$ cat src/rtl/riscv_pkg.sv
// Shared RV32M definitions for the iterative multiply/divide unit.
//   muldiv_op_t    : funct3 encoding of the M-extension operations
//   muldiv_state_t : control FSM states of muldiv_unit
//   op_a_signed / op_b_signed : operand signedness per operation
package riscv_pkg;

  typedef enum logic [2:0] {
    OP_MUL    = 3'b000,
    OP_MULH   = 3'b001,
    OP_MULHSU = 3'b010,
    OP_MULHU  = 3'b011,
    OP_DIV    = 3'b100,
    OP_DIVU   = 3'b101,
    OP_REM    = 3'b110,
    OP_REMU   = 3'b111
  } muldiv_op_t;

  typedef enum logic [1:0] {
    ST_IDLE = 2'd0,
    ST_CALC = 2'd1,
    ST_FIX  = 2'd2,
    ST_DONE = 2'd3
  } muldiv_state_t;

  // MUL only keeps the low half, which is sign-agnostic, so it runs unsigned.
  function automatic logic op_a_signed(input muldiv_op_t op);
    return op inside {OP_MULH, OP_MULHSU, OP_DIV, OP_REM};
  endfunction

  function automatic logic op_b_signed(input muldiv_op_t op);
    return op inside {OP_MULH, OP_DIV, OP_REM};
  endfunction

endpackage

$ cat src/rtl/muldiv_unit.sv
// Iterative RV32M multiply/divide unit with valid/ready handshakes.
// A single 2*XLEN shift register and one XLEN+1 adder/subtractor serve both
// shift-add multiply and restoring divide on operand magnitudes; signs are
// restored in FIX. Divide-by-zero and signed overflow bypass the datapath.
//   clk, rst (sync, active-high), flush (abandon in-flight op)
//   in_valid/in_ready, in_op (funct3), in_a, in_b, in_tag : request
//   out_valid/out_ready, out_result, out_tag              : response
//
// state | meaning
// IDLE  | waiting for a request, in_ready high
// CALC  | XLEN shift-add / restoring-divide iterations
// FIX   | apply result sign, select high/low half or quotient/remainder
// DONE  | result held on out_* until out_ready
module muldiv_unit
  import riscv_pkg::*;
#(
  parameter int XLEN  = 32,
  parameter int TAG_W = 5
) (
  input  logic             clk,
  input  logic             rst,
  input  logic             flush,
  input  logic             in_valid,
  output logic             in_ready,
  input  logic [2:0]       in_op,
  input  logic [XLEN-1:0]  in_a,
  input  logic [XLEN-1:0]  in_b,
  input  logic [TAG_W-1:0] in_tag,
  output logic             out_valid,
  input  logic             out_ready,
  output logic [XLEN-1:0]  out_result,
  output logic [TAG_W-1:0] out_tag
);

  localparam int CNT_W = $clog2(XLEN);
  localparam logic [CNT_W-1:0] CNT_LAST = CNT_W'(XLEN - 1);

  muldiv_state_t     r_state;
  muldiv_op_t        r_op;
  logic [CNT_W-1:0]  r_cnt;
  logic [TAG_W-1:0]  r_tag;
  logic              r_neg;
  logic [2*XLEN-1:0] r_shreg;
  logic [XLEN-1:0]   r_b;
  logic [XLEN-1:0]   r_result;

  // Returns {hit, result}: hit when the op completes without iterating.
  function automatic logic [XLEN:0] special_case(input muldiv_op_t op,
                                                 input logic [XLEN-1:0] a,
                                                 input logic [XLEN-1:0] b);
    logic is_div;
    logic is_rem;
    logic is_signed;
    logic [XLEN:0] res;
    is_div    = op[2];
    is_rem    = op[1];
    is_signed = ~op[0];
    res       = '0;
    if (is_div && (b == '0)) begin
      res = {1'b1, (is_rem ? a : {XLEN{1'b1}})};
    end else if (is_div && is_signed && (a == {1'b1, {(XLEN-1){1'b0}}}) &&
                 (b == {XLEN{1'b1}})) begin
      res = {1'b1, (is_rem ? {XLEN{1'b0}} : a)};
    end
    return res;
  endfunction

  muldiv_op_t        w_op;
  logic [XLEN:0]     w_special;
  logic              w_a_neg;
  logic              w_b_neg;
  logic [XLEN-1:0]   w_a_mag;
  logic [XLEN-1:0]   w_b_mag;
  logic              w_neg_res;
  logic              w_div;
  logic [XLEN:0]     w_add_a;
  logic [XLEN:0]     w_add_b;
  logic [XLEN:0]     w_sum;
  logic              w_ge;
  logic [2*XLEN-1:0] w_shreg_next;
  logic [2*XLEN-1:0] w_prod;
  logic [XLEN-1:0]   w_dval;
  logic [XLEN-1:0]   w_dfix;
  logic [XLEN-1:0]   w_fix_res;

  always_comb begin
    w_op      = muldiv_op_t'(in_op);
    w_special = special_case(w_op, in_a, in_b);
    w_a_neg   = op_a_signed(w_op) & in_a[XLEN-1];
    w_b_neg   = op_b_signed(w_op) & in_b[XLEN-1];
    // The most-negative value negates to itself, which is its correct magnitude unsigned.
    w_a_mag   = w_a_neg ? (~in_a + XLEN'(1)) : in_a;
    w_b_mag   = w_b_neg ? (~in_b + XLEN'(1)) : in_b;
    // Remainder takes the dividend's sign; products and quotients the XOR.
    w_neg_res = (w_op[2] && w_op[1]) ? w_a_neg : (w_a_neg ^ w_b_neg);
  end

  // Shared adder: multiply adds the multiplicand into the high half when the
  // current multiplier bit is set; divide trial-subtracts the divisor from the
  // left-shifted partial remainder (XLEN+1 bits so the borrow is visible).
  always_comb begin
    w_div   = r_op[2];
    w_add_a = w_div ? r_shreg[2*XLEN-1:XLEN-1] : {1'b0, r_shreg[2*XLEN-1:XLEN]};
    if (w_div) begin
      w_add_b = ~{1'b0, r_b};
    end else begin
      w_add_b = r_shreg[0] ? {1'b0, r_b} : '0;
    end
    w_sum = w_add_a + w_add_b + {{XLEN{1'b0}}, w_div};
    w_ge  = ~w_sum[XLEN];
    if (w_div) begin
      w_shreg_next = {(w_ge ? w_sum[XLEN-1:0] : r_shreg[2*XLEN-2:XLEN-1]),
                      r_shreg[XLEN-2:0], w_ge};
    end else begin
      w_shreg_next = {w_sum, r_shreg[XLEN-1:1]};
    end
  end

  always_comb begin
    w_prod    = r_neg ? (~r_shreg + (2*XLEN)'(1)) : r_shreg;
    w_dval    = r_op[1] ? r_shreg[2*XLEN-1:XLEN] : r_shreg[XLEN-1:0];
    w_dfix    = r_neg ? (~w_dval + XLEN'(1)) : w_dval;
    if (r_op[2]) begin
      w_fix_res = w_dfix;
    end else if (r_op[1:0] == 2'b00) begin
      w_fix_res = w_prod[XLEN-1:0];
    end else begin
      w_fix_res = w_prod[2*XLEN-1:XLEN];
    end
  end

  always_ff @(posedge clk) begin
    if (rst) begin
      r_state  <= ST_IDLE;
      r_op     <= OP_MUL;
      r_cnt    <= '0;
      r_tag    <= '0;
      r_neg    <= 1'b0;
      r_shreg  <= '0;
      r_b      <= '0;
      r_result <= '0;
    end else if (flush) begin
      r_state <= ST_IDLE;
      r_cnt   <= '0;
    end else begin
      case (r_state)
        ST_IDLE: begin
          if (in_valid) begin
            r_op  <= w_op;
            r_tag <= in_tag;
            r_neg <= w_neg_res;
            r_cnt <= '0;
            if (w_special[XLEN]) begin
              r_result <= w_special[XLEN-1:0];
              r_state  <= ST_DONE;
            end else begin
              r_shreg <= {{XLEN{1'b0}}, w_a_mag};
              r_b     <= w_b_mag;
              r_state <= ST_CALC;
            end
          end
        end
        ST_CALC: begin
          r_shreg <= w_shreg_next;
          if (r_cnt == CNT_LAST) begin
            r_cnt   <= '0;
            r_state <= ST_FIX;
          end else begin
            r_cnt <= r_cnt + CNT_W'(1);
          end
        end
        ST_FIX: begin
          r_result <= w_fix_res;
          r_state  <= ST_DONE;
        end
        ST_DONE: begin
          if (out_ready) r_state <= ST_IDLE;
        end
        default: r_state <= ST_IDLE;
      endcase
    end
  end

  assign in_ready   = (r_state == ST_IDLE);
  assign out_valid  = (r_state == ST_DONE);
  assign out_result = r_result;
  assign out_tag    = r_tag;

endmodule
$ cat config.mk
export PLATFORM = ihp-sg13g2
export DESIGN_NAME = muldiv_unit
export DESIGN_NICKNAME = d
export VERILOG_FILES = /design/src/rtl/riscv_pkg.sv /design/src/rtl/muldiv_unit.sv
export SDC_FILE = /design/constraint.sdc
export NUM_CORES = 1
export LEC_CHECK = 0
export ABC_AREA = 0
export BUFFER_PORTS_ARGS = -buffer_cell sg13g2_buf_2
export CAP_MARGIN = 5
export CORE_ASPECT_RATIO = 1.2
export CORE_MARGIN = 20
export CORE_UTILIZATION = 62
export CTS_CLUSTER_SIZE = 4
export DETAILED_ROUTE_END_ITERATION = 16
export HOLD_SLACK_MARGIN = 0.1
export PLACE_DENSITY = 0.88
export SYNTH_ARGS = -nofsm -noshare
export SYNTH_HDL_FRONTEND = slang
export SYNTH_SLANG_ARGS = --single-unit
$ cat constraint.sdc
create_clock -name clk -period 6.75 [get_ports clk]
set_input_delay 1.35 -clock clk [delete_from_list [all_inputs] [get_ports clk]]
set_output_delay 1.35 -clock clk [all_outputs]
set_load 0.02 [all_outputs]
==> results.sh, run 1 <==
export IMPL_worst_slew_pin_slew_ns=0.776
export IMPL_metal4_length_mm=10.9
export IMPL_via_per_inst=6.96
export IMPL_syn_inst=2578
export IMPL_ios=116
export IMPL_syn_area_mm2=0.0303
export IMPL_fp_row_count=63
export IMPL_metal4_usage_pct=2.09
export IMPL_placed_area_mm2=0.0310
export IMPL_vias=19400
export IMPL_use_metal2_pct=37.4
export IMPL_min_path_type="reg2reg"
export IMPL_p_seq_share_pct=44.6
export IMPL_grt_usage_pct=14.6
export IMPL_fin_cells=2784
export IMPL_synth_cell_types=37
export IMPL_ys_ff_latch=144
export IMPL_crit_path_max_incr_delay_ns=0.41
export IMPL_busiest_layer="Metal2"
export IMPL_final_util_pct=67.9
export IMPL_worst_r2r_cell_count=19
export IMPL_cp_end_kind="flip-flop"
export IMPL_hold_buffers=0
export IMPL_wire_per_inst_um=27.7
export IMPL_switching_share_pct=24.5
export IMPL_fin_crit_ns=4.23
export IMPL_clk_latency_ns=0.38
export IMPL_worstHoldPathCells=2
export IMPL_hpwl_mm=61.5
export IMPL_seq_area_mm2=0.00705
export IMPL_setup_violations=0
export IMPL_overflow=0
export IMPL_fillers=2424
export IMPL_htree_levels=5
export IMPL_internal_power_w=0.00208
export IMPL_p_per_area_mw_per_mm2=84.4
export IMPL_core_area_mm2=0.0480
export IMPL_ys_seq_area_share_pct=23.3
export IMPL_drv_cap=0
export IMPL_failed_checks="fanout limit"
export IMPL_dr_pass1_iters=5
export IMPL_metal3_length_mm=30.9
export IMPL_yosysWarnings=1
export IMPL_antennaDiodeCount=0
export IMPL_cpMaxStageDelayCell="nand4_1"
export IMPL_max_freq_mhz=236
export IMPL_drt_iter0_markers=1863
export IMPL_leakage_nw=1140
export IMPL_place_gp_congestion=0.550
export IMPL_numCtsBuffers=49
export IMPL_synthTopCellsByArea="dfrbpq_1 (23%), o21ai_1 (9.1%), nor2_1 (7.0%), a21oi_1 (6.9%), nand2_1 (6.7%)"
export IMPL_cts_tree="done"
export IMPL_crit_path_start_kind="primary input"
export IMPL_avgSynthCellArea_um2=11.8
export IMPL_ctsResizeCount=0
export IMPL_use_metal3_pct=20.7
export IMPL_synth_top_cell_by_area="dfrbpq_1"
export IMPL_drive_gt1_share_pct=6.39
export IMPL_crit_chain="buf_2 -> nor4_1 -> nand4_1 -> or4_1 -> nor4_1 -> nand2b_1 -> nor2_1 -> o21ai_1 -> buf_1 -> buf_1 -> buf_1 -> buf_1 -> nor3_1 -> a21oi_1 -> nor2_1"
export IMPL_drc=0
export IMPL_fin_tns_setup_ns=0
export IMPL_p_switching_w=0.000673
export IMPL_wirelength_mm=77.0
export IMPL_period_share_pct=62.7
export IMPL_grt_max_degree=17
export IMPL_fin_area_mm2=0.0326
export IMPL_multi_input_area_mm2=0.0197
export IMPL_grt_pass1_vias=17800
export IMPL_die_x_um=242
export IMPL_synth_top_area_share_pct=23.3
export IMPL_placed_cells=2719
export IMPL_critPathArrivalTime_ns=4.48
export IMPL_grt_pass1_wl_mm=119
export IMPL_start_util_pct=63.1
export IMPL_antenna_found_initial=0
export IMPL_nNetsFinal=2847
export IMPL_cts_max_path_buffers=3
export IMPL_die_area_mm2=0.0682
export IMPL_skew_ns=0.0186
export IMPL_synthFlopType="dfrbpq_1"
export IMPL_pwr_share_clk_pct=38.4
export IMPL_synthToLayoutAreaGrowth_pct=7.57
export IMPL_outcome="finished, violations left"
export IMPL_cp_data_required_time_ns=7.00
export IMPL_critPathMaxFanout=8
export IMPL_tap_cells=0
export IMPL_drt_metal2_wl_mm=35.1
export IMPL_pwr_share_comb_pct=17.0
export IMPL_dieHeight_um=282
export IMPL_critPathKind="in2reg"
export IMPL_numPortBuffers=115
export IMPL_drv_fanout=1
export IMPL_post_cts_repair_setup_buffers=0
export IMPL_slew_headroom_pct=69.0
export IMPL_cts_sinks=144
export IMPL_drv_slew=0
export IMPL_antenna_left=0
export IMPL_timing_critical_path_mode_cell="buf_1"
export IMPL_clockRootBuffer="buf_8"
export IMPL_hold_violations=0
export IMPL_clkTransAtPathRegs_ns=0.02
export IMPL_max_vdd_ir_drop_v=0.00347
export IMPL_rsz0062_at_grt="false"
-- cell families (layout without fill, tap and decap cells) --
family                    count (synthesis)  in the layout  share of synthesized area [%]
and+or+nand+nor                        1063           1063                           29.9
buffers and inverters                   433            496                           11.7
xor gates and xnor gates                180            180                           8.62
muxes                                    62             62                           3.78
DFF                                     144            144                           23.3
other                                     1            144                         0.0240
AOI/OAI and AO/OA                       695            695                           22.7
-- cell usage after synthesis, drive strengths merged, types with 7 or more instances --
cell type  number
o21ai         304
a21oi         230
nor2b          29
and2           40
dfrbpq        144
nand2         283
nand2b         75
a221oi         53
nor2          294
or3            21
or2            28
nand4          28
and4            7
xor2           60
inv            78
mux2           61
buf           355
nor4           35
nor3           85
a21o           47
a22oi          61
and3           10
xnor2         120
nand3         100
nand3b         17
or4            11
-- placed cells by master, fill, tap and decap left out, types with 10 or more instances in the layout --
cell type / Yosys / final
nor3_1: 80 / 80
nor2_1: 294 / 294
buf_2: 65 / 115
a21oi_1: 229 / 229
nor4_1: 31 / 31
buf_8: 8 / 33
nand3b_1: 17 / 17
nand4_1: 28 / 28
dfrbpq_1: 144 / 144
tiehi: 1 / 144
buf_16: 2 / 16
mux2_1: 61 / 61
buf_1: 252 / 238
nand2b_1: 75 / 75
or3_1: 21 / 21
a221oi_1: 53 / 53
nor2b_1: 29 / 29
inv_1: 76 / 92
a22oi_1: 61 / 61
and2_1: 40 / 40
and3_1: 10 / 10
nand2_1: 281 / 281
a21o_1: 47 / 47
or2_1: 28 / 28
xnor2_1: 120 / 120
o21ai_1: 304 / 304
or4_1: 11 / 11
xor2_1: 60 / 60
nand3_1: 100 / 100
-- path summary, 6_finish.rpt --
path / startpoint / endpoint / slack, ns
min: out_tag[2]$_SDFFE_PP0P_ / out_tag[2]$_SDFFE_PP0P_ / 0.30
max: in_a[0] / r_shreg[20]$_SDFFE_PP0P_ / 2.52
min reg2reg: out_tag[2]$_SDFFE_PP0P_ / out_tag[2]$_SDFFE_PP0P_ / 0.30
max reg2reg: r_op[2]$_SDFFE_PP0P_ / r_shreg[34]$_SDFFE_PP0P_ / 2.97
-- area by class of cell --
| cell class | instances | share of cell area [%] |
|---|---|---|
| clock inverters | 16 | 0.267 |
| clock buffers | 49 | 4.61 |
| repair buffers | 353 | 8.50 |
| tie cells | 144 | 3.21 |
| inverters | 78 | 1.31 |
| multi-input cells | 2000 | 60.5 |
| flip-flops and latches | 144 | 21.6 |
-- routing by layer --
metal   vias to the layer above  share of wire (%)
Metal1                     9081                  -
Metal2                     8839                 46
Metal3                     1430                 40
Metal4                       22                 14
Metal5                        -               0.20
-- power by group through the flow --
stage	Clock, W	Sequential, W	Combinational, W
after floorplan	0	0.00121	0.000379
after CTS	0.00105	0.00123	0.000451
after global routing	0.00110	0.00123	0.000507
after detailed placement	0	0.00124	0.000446
final	0.00106	0.00123	0.000467
after global placement	0	0.00124	0.000432
-- metrics by stage --
stage | hold WS, ns | power (W) | worst slack (ns)
floorplan | 0.303 | 0.00159 | 3.48
global placement | 0.286 | 0.00167 | 2.48
detailed placement | 0.291 | 0.00168 | 2.30
CTS | 0.298 | 0.00273 | 2.68
global route | 0.309 | 0.00283 | 2.43
finish | 0.296 | 0.00275 | 2.52
-- critical path: cells and delay by family --
family | cells | cell delay (ns)
AOI/OAI and AO/OA | 2 | 0.45
buffers and inverters | 5 | 0.90
and+or+nand+nor | 8 | 1.77
-- flip-flops by register name (all words and copies together) (netlist names) --
register / cells
r_neg: 1
r_state: 2
out_result: 32
r_cnt: 5
r_shreg: 64
r_b: 32
out_tag: 5
r_op: 3
Note: power is estimated with default switching activity, not from simulation.
==> inputs of run 2 (changes only) <==
Settings changed: ABC_AREA 0 to 1, PLACE_DENSITY 0.88 to 0.89.
Clock period 6.75 ns to 4.1 ns, I/O delays scaled along.
==> run 2 against run 1 <==
Against the previous run: the run ends with fanout limit, setup timing unresolved; clock skew is 0.010 ns lower; global-route usage fell by 1.6 points; count of clock-buffer cells in the layout is the same; synthesized cell count fell by 12%; largest power group unchanged; setup slack got worse by 2.5 ns; critical endpoint is now out_result[6]$_SDFFE_PP0P_; sequential cell count stayed put; routed wire length shrank 17%; via count is 13% lower; critical path depth up 22; die area decreased by 9.5%; worst hold slack got worse by 0.014 ns; total power grew 71%.
==> results.sh, run 2 <==
export IMPL_regMostFlops="r_shreg"
export IMPL_drv_fanout=1
export IMPL_layout_common_cells="nand2_1 (367), a21oi_1 (360), o21ai_1 (267)"
export IMPL_cts_tree="done"
export IMPL_overflow=0
export IMPL_clockRootBuffer="buf_8"
export IMPL_period_share_pct=100
export IMPL_syn_inst=2278
export IMPL_mostFrequentLayoutCell="nand2_1"
export IMPL_die_area_mm2=0.0618
export IMPL_numPortBuffers=115
export IMPL_ios=116
export IMPL_avgSynthCellArea_um2=11.8
export IMPL_outcome="finished, violations left"
export IMPL_hold_violations=0
export IMPL_clk_latency_ns=0.37
export IMPL_p_per_area_mw_per_mm2=156
export IMPL_leakage_nw=943
export IMPL_grt_usage_pct=13.0
export IMPL_drv_cap=0
export IMPL_placed_area_mm2=0.0277
export IMPL_drc=0
export IMPL_hpwl_mm=49.4
export IMPL_final_util_pct=71.3
export IMPL_wire_per_inst_um=24.0
export IMPL_seq_area_mm2=0.00706
export IMPL_hold_buffers=0
export IMPL_numCtsBuffers=49
export IMPL_antenna_left=0
export IMPL_min_path_type="reg2reg"
export IMPL_fp_row_count=59
export IMPL_synth_cell_types=37
export IMPL_critical_path_buf_inv_count=9
export IMPL_max_freq_mhz=243
export IMPL_skew_ns=0.00856
export IMPL_grt_pass1_vias=15100
export IMPL_fin_area_mm2=0.0302
export IMPL_synthTopCellsByArea="dfrbpq_1 (26%), a21oi_1 (12%), nand2_1 (10%), o21ai_1 (9.0%), nor2_1 (6.2%)"
export IMPL_worst_slew_pin_slew_ns=0.500
export IMPL_multi_input_area_mm2=0.0158
export IMPL_cp_data_required_time_ns=4.36
export IMPL_rsz0062_at_grt="true"
export IMPL_wirelength_mm=64.0
export IMPL_place_ws_ns=-0.273
export IMPL_grt_max_degree=17
export IMPL_fillers=2039
export IMPL_cpMaxStageDelayCell="nand2b_1"
export IMPL_nNetsFinal=2734
export IMPL_synth_commonest_cells="nand2_1 (372), a21oi_1 (363), o21ai_1 (267)"
export IMPL_vias=16900
export IMPL_crit_path_start_kind="primary input"
export IMPL_synth_top_cell_by_area="dfrbpq_1"
export IMPL_synth_top_area_share_pct=26.2
export IMPL_ys_ff_latch=144
export IMPL_place_gp_congestion=0.543
export IMPL_worstHoldStart="out_tag[3]$_SDFFE_PP0P_"
export IMPL_yosysMostFrequentCell="nand2_1"
export IMPL_failed_checks="fanout limit, setup timing"
export IMPL_hold_ws_ns=0.282
export IMPL_slew_headroom_pct=80.1
export IMPL_cts_sinks=144
export IMPL_dr_pass1_iters=5
export IMPL_drt_iter0_markers=1375
export IMPL_synthFlopType="dfrbpq_1"
export IMPL_critPathKind="in2reg"
export IMPL_critPathArrivalTime_ns=4.37
export IMPL_max_vdd_ir_drop_v=0.00896
export IMPL_start_util_pct=63.7
export IMPL_setup_violations=1
export IMPL_dieHeight_um=268
export IMPL_fin_tns_setup_ns=-0.0100
export IMPL_yosysWarnings=1
export IMPL_setup_ws_ns=-0.0100
export IMPL_clkTransAtPathRegs_ns=0.03
export IMPL_crit_path_max_incr_delay_ns=0.17
export IMPL_htree_levels=5
export IMPL_die_x_um=230
export IMPL_tap_cells=0
export IMPL_cp_end_kind="flip-flop"
export IMPL_reg2reg_from="r_shreg[1]$_SDFFE_PP0P_"
export IMPL_largest_reg_flops=64
export IMPL_startpoint="in_b[1]"
export IMPL_synthToLayoutAreaGrowth_pct=12.0
export IMPL_critPathMaxFanout=7
export IMPL_drv_slew=0
export IMPL_antennaDiodeCount=0
export IMPL_critPathTopFamily="simple AND/OR/NAND/NOR gates"
export IMPL_core_area_mm2=0.0423
export IMPL_ys_seq_area_share_pct=26.2
export IMPL_via_per_inst=6.33
export IMPL_cts_max_path_buffers=3
export IMPL_drive_gt1_share_pct=12.8
export IMPL_fin_crit_ns=4.11
export IMPL_antenna_found_initial=0
export IMPL_grt_pass1_wl_mm=96.2
export IMPL_syn_area_mm2=0.0269
## run 2: cell types whose count changed in the layout (fill, tap and decap cells not counted), moves of 37 or more
cell / previous run / this run
a21oi_1: 229 / 360
a221oi_1: 53 / 11
inv_1: 92 / 196
mux2_1: 61 / 0
nand2_1: 281 / 367
nor2_1: 294 / 221
nor2_2: 0 / 41
nor3_1: 80 / 21
o21ai_1: 304 / 267
## run 2: power by group
part / total, W / switching (W) / internal, W
combinational: 0.000941 / 0.000595 / 0.000346
sequential: 0.00205 / 0.0000529 / 0.00200
clock: 0.00171 / 0.000540 / 0.00117
total: 0.00470 / 0.00119 / 0.00351
## run 2: path summary, 6_finish.rpt
check                                     end  slack, ns  cells after the start
hold / removal        out_tag[3]$_SDFFE_PP0P_       0.28                      2
hold reg to reg       out_tag[3]$_SDFFE_PP0P_       0.28                      2
setup reg to reg  out_result[30]$_SDFFE_PP0P_       0.15                     36
setup / recovery   out_result[6]$_SDFFE_PP0P_      -0.01                     37
## run 2: final cells by class
type / instances / share of cell area (%)
clock buffers: 49 / 4.99
clock inverters: 16 / 0.289
inverters: 202 / 3.89
multi-input cells: 1724 / 52.4
flip-flops and latches: 144 / 23.4
tie cells: 144 / 3.47
repair buffers: 392 / 11.6
## run 2: repair_timing
action / in CTS / in global routing
setup buffers: 0 / 62
gates resized for setup: 0 / 82
setup endpoints to repair: 0 / 128
## run 2: logic make-up after synthesis
family                    Yosys count  synth area share [%]
DFF                               144                  26.2
other                               1                0.0270
AOI/OAI and AO/OA                 698                  24.3
buffers and inverters             409                  15.4
and+or+nand+nor                   907                  27.6
xor gates and xnor gates          119                  6.42
## run 2: routing by layer
metal	GRT usage (%)	wire length (µm)	vias up
Metal5	0	120	-
Metal4	0.978	7570	22
Metal1	-	-	8155
Metal2	32.2	29600	7582
Metal3	19.9	26700	1143
## run 2: metrics by stage
step,std cells,power [W]
6_report,2671,0.00470
5_1_grt,2671,0.00487
4_1_cts,2609,0.00464
3_5_place_dp,2544,0.00293
3_3_place_gp,2544,0.00290
2_1_floorplan,2421,0.00279
## run 2: worst min-delay path: stages, from the launching register on
cell and delay, ns:
dfrbpq_1 0.17, inv_1 0.03, a21oi_1 0.05
==> inputs of run 3 (changes only) <==
Settings changed: SETUP_SLACK_MARGIN set to 0.15.
==> run 3 against run 2 <==
Against the previous run: the flow still finishes with violations (fanout limit, setup timing); routed wire length is 7.3% higher; clock power hardly changed; register-to-register slack hardly changed; via count is 3.2% higher; die area stayed put; global-route usage hardly changed; core utilization is 2.0 points higher; non-clock buffer count is 14 higher; largest cell class unchanged.
==> results.sh, run 3 (synthesis results as in run 2) <==
export IMPL_critPathKind="in2reg"
export IMPL_cts_tree="done"
export IMPL_cp_data_required_time_ns=4.36
export IMPL_switching_share_pct=25.9
export IMPL_max_vdd_ir_drop_v=0.00866
export IMPL_cpMaxStageDelayCell="nand2b_1"
export IMPL_critPathMaxFanout=7
export IMPL_clk_latency_ns=0.38
export IMPL_crit_path_start_kind="primary input"
export IMPL_numCtsBuffers=49
export IMPL_pwr_share_comb_pct=20.9
export IMPL_core_area_mm2=0.0423
export IMPL_hpwl_mm=49.4
export IMPL_antenna_found_initial=0
export IMPL_grt_usage_pct=13.0
export IMPL_cts_sinks=144
export IMPL_vias=17400
export IMPL_overflow=0
export IMPL_rsz0062_at_grt="true"
export IMPL_synthToLayoutAreaGrowth_pct=15.2
export IMPL_worst_slew_pin_slew_ns=0.592
export IMPL_largest_reg_flops=64
export IMPL_critPathArrivalTime_ns=4.39
export IMPL_drive_gt1_share_pct=15.9
export IMPL_outcome="finished, violations left"
export IMPL_dr_pass1_iters=5
export IMPL_clkTransAtPathRegs_ns=0.03
export IMPL_clockRootBuffer="buf_8"
export IMPL_ios=116
export IMPL_start_util_pct=63.7
export IMPL_grt_max_degree=17
export IMPL_grt_pass1_vias=15200
export IMPL_drv_cap=0
export IMPL_drt_iter0_markers=1617
export IMPL_drv_fanout=1
export IMPL_internal_power_w=0.00354
export IMPL_fin_crit_ns=4.13
export IMPL_setup_violations=1
export IMPL_max_freq_mhz=242
export IMPL_setup_ws_ns=-0.0291
export IMPL_drc=0
export IMPL_p_seq_share_pct=42.9
export IMPL_antennaDiodeCount=0
export IMPL_placed_cells=2544
export IMPL_via_per_inst=6.50
export IMPL_hold_ws_ns=0.284
export IMPL_leakage_nw=925
export IMPL_wire_per_inst_um=25.6
export IMPL_min_path_type="reg2reg"
export IMPL_hold_buffers=0
export IMPL_p_per_area_mw_per_mm2=154
export IMPL_antenna_left=0
export IMPL_crit_path_max_incr_delay_ns=0.17
export IMPL_fillers=1912
export IMPL_htree_levels=5
export IMPL_cts_max_path_buffers=3
export IMPL_drv_slew=0
export IMPL_die_area_mm2=0.0618
export IMPL_nNetsFinal=2748
export IMPL_regMostFlops="r_shreg"
export IMPL_wirelength_mm=68.7
export IMPL_die_x_um=230
export IMPL_cp_end_kind="flip-flop"
export IMPL_skew_ns=0.00786
export IMPL_dieHeight_um=268
export IMPL_slew_headroom_pct=76.4
export IMPL_place_gp_congestion=0.543
export IMPL_numPortBuffers=115
export IMPL_hold_violations=0
export IMPL_fp_row_count=59
export IMPL_p_switching_w=0.00124
export IMPL_fin_cells=2685
export IMPL_grt_pass1_wl_mm=96.4
export IMPL_pwr_share_clk_pct=36.1
export IMPL_failed_checks="fanout limit, setup timing"
export IMPL_tap_cells=0
export IMPL_mostFrequentLayoutCell="nand2_1"
export IMPL_period_share_pct=101
export IMPL_layout_common_cells="nand2_1 (333), a21oi_1 (327), o21ai_1 (267)"
==> run 3: cell count changes in the layout (fill, tap and decap cells not counted), sizes merged <==
cell / previous run / this run
buf: 441 / 455
==> run 3: power by group through the flow <==
| stage | Clock (W) | Sequential, W | Combinational (W) |
|---|---|---|---|
| final | 0.00173 | 0.00205 | 0.00100 |
| after global routing | 0.00179 | 0.00206 | 0.00109 |
| after CTS | 0.00171 | 0.00205 | 0.000882 |
| after detailed placement | 0 | 0.00206 | 0.000868 |
| after global placement | 0 | 0.00206 | 0.000838 |
| after floorplan | 0 | 0.00204 | 0.000744 |
==> run 3: final timing paths <==
path                           start                     endpoint  slack [ns]  depth (start not counted)
min reg2reg  out_tag[3]$_SDFFE_PP0P_      out_tag[3]$_SDFFE_PP0P_        0.28                          2
max reg2reg  r_shreg[0]$_SDFFE_PP0P_   out_result[6]$_SDFFE_PP0P_        0.15                         33
max                          in_b[1]  out_result[23]$_SDFFE_PP0P_       -0.03                         38
min          out_tag[3]$_SDFFE_PP0P_      out_tag[3]$_SDFFE_PP0P_        0.28                          2
==> run 3: layout make-up <==
class	instances	area, µm²	area share, %
tie	144	1050	3.37
inverter	202	1180	3.80
sequential	144	7060	22.8
timing repair buffer	406	4030	13.0
clock buffer	49	1500	4.85
clock inverter	16	87.1	0.281
multi-input combinational	1724	16100	52.0
==> run 3: what timing repair did <==
action                                  4_1_cts  5_1_grt
endpoints found under the setup margin       86      129
setup buffers                                 6       70
pin swaps                                     3       78
gates resized for setup                       5      187
==> run 3: through the flow <==
step | power [W] | worst slack, ns | TNS [ns] | util, % | area (µm²)
floorplan | 0.00279 | 0.305 | 0 | - | 28000
global placement | 0.00290 | -0.0607 | -2.16 | 65.5 | 27700
detailed placement | 0.00293 | -0.273 | -23.77 | 65.5 | 27700
CTS | 0.00464 | 0.153 | 0 | 69.4 | 29400
global route | 0.00494 | -0.228 | -15.50 | 73.4 | 31000
finish | 0.00478 | -0.0291 | -0.0291 | 73.4 | 31000
==> run 3: per-layer routing <==
| layer | share of wire [%] | routed length [µm] | global-route usage (%) |
|---|---|---|---|
| Metal2 | 47 | 32000 | 32.4 |
| Metal3 | 41 | 28100 | 19.8 |
| Metal4 | 13 | 8590 | 0.951 |
| Metal5 | 0.074 | 51 | 0 |
==> run 3: worst max-delay path, delay by kind of cell <==
kind / cells / cell delay (ns)
AOI/OAI and AO/OA: 1 / 0.09
buffers and inverters: 10 / 0.67
and+or+nand+nor: 27 / 2.84
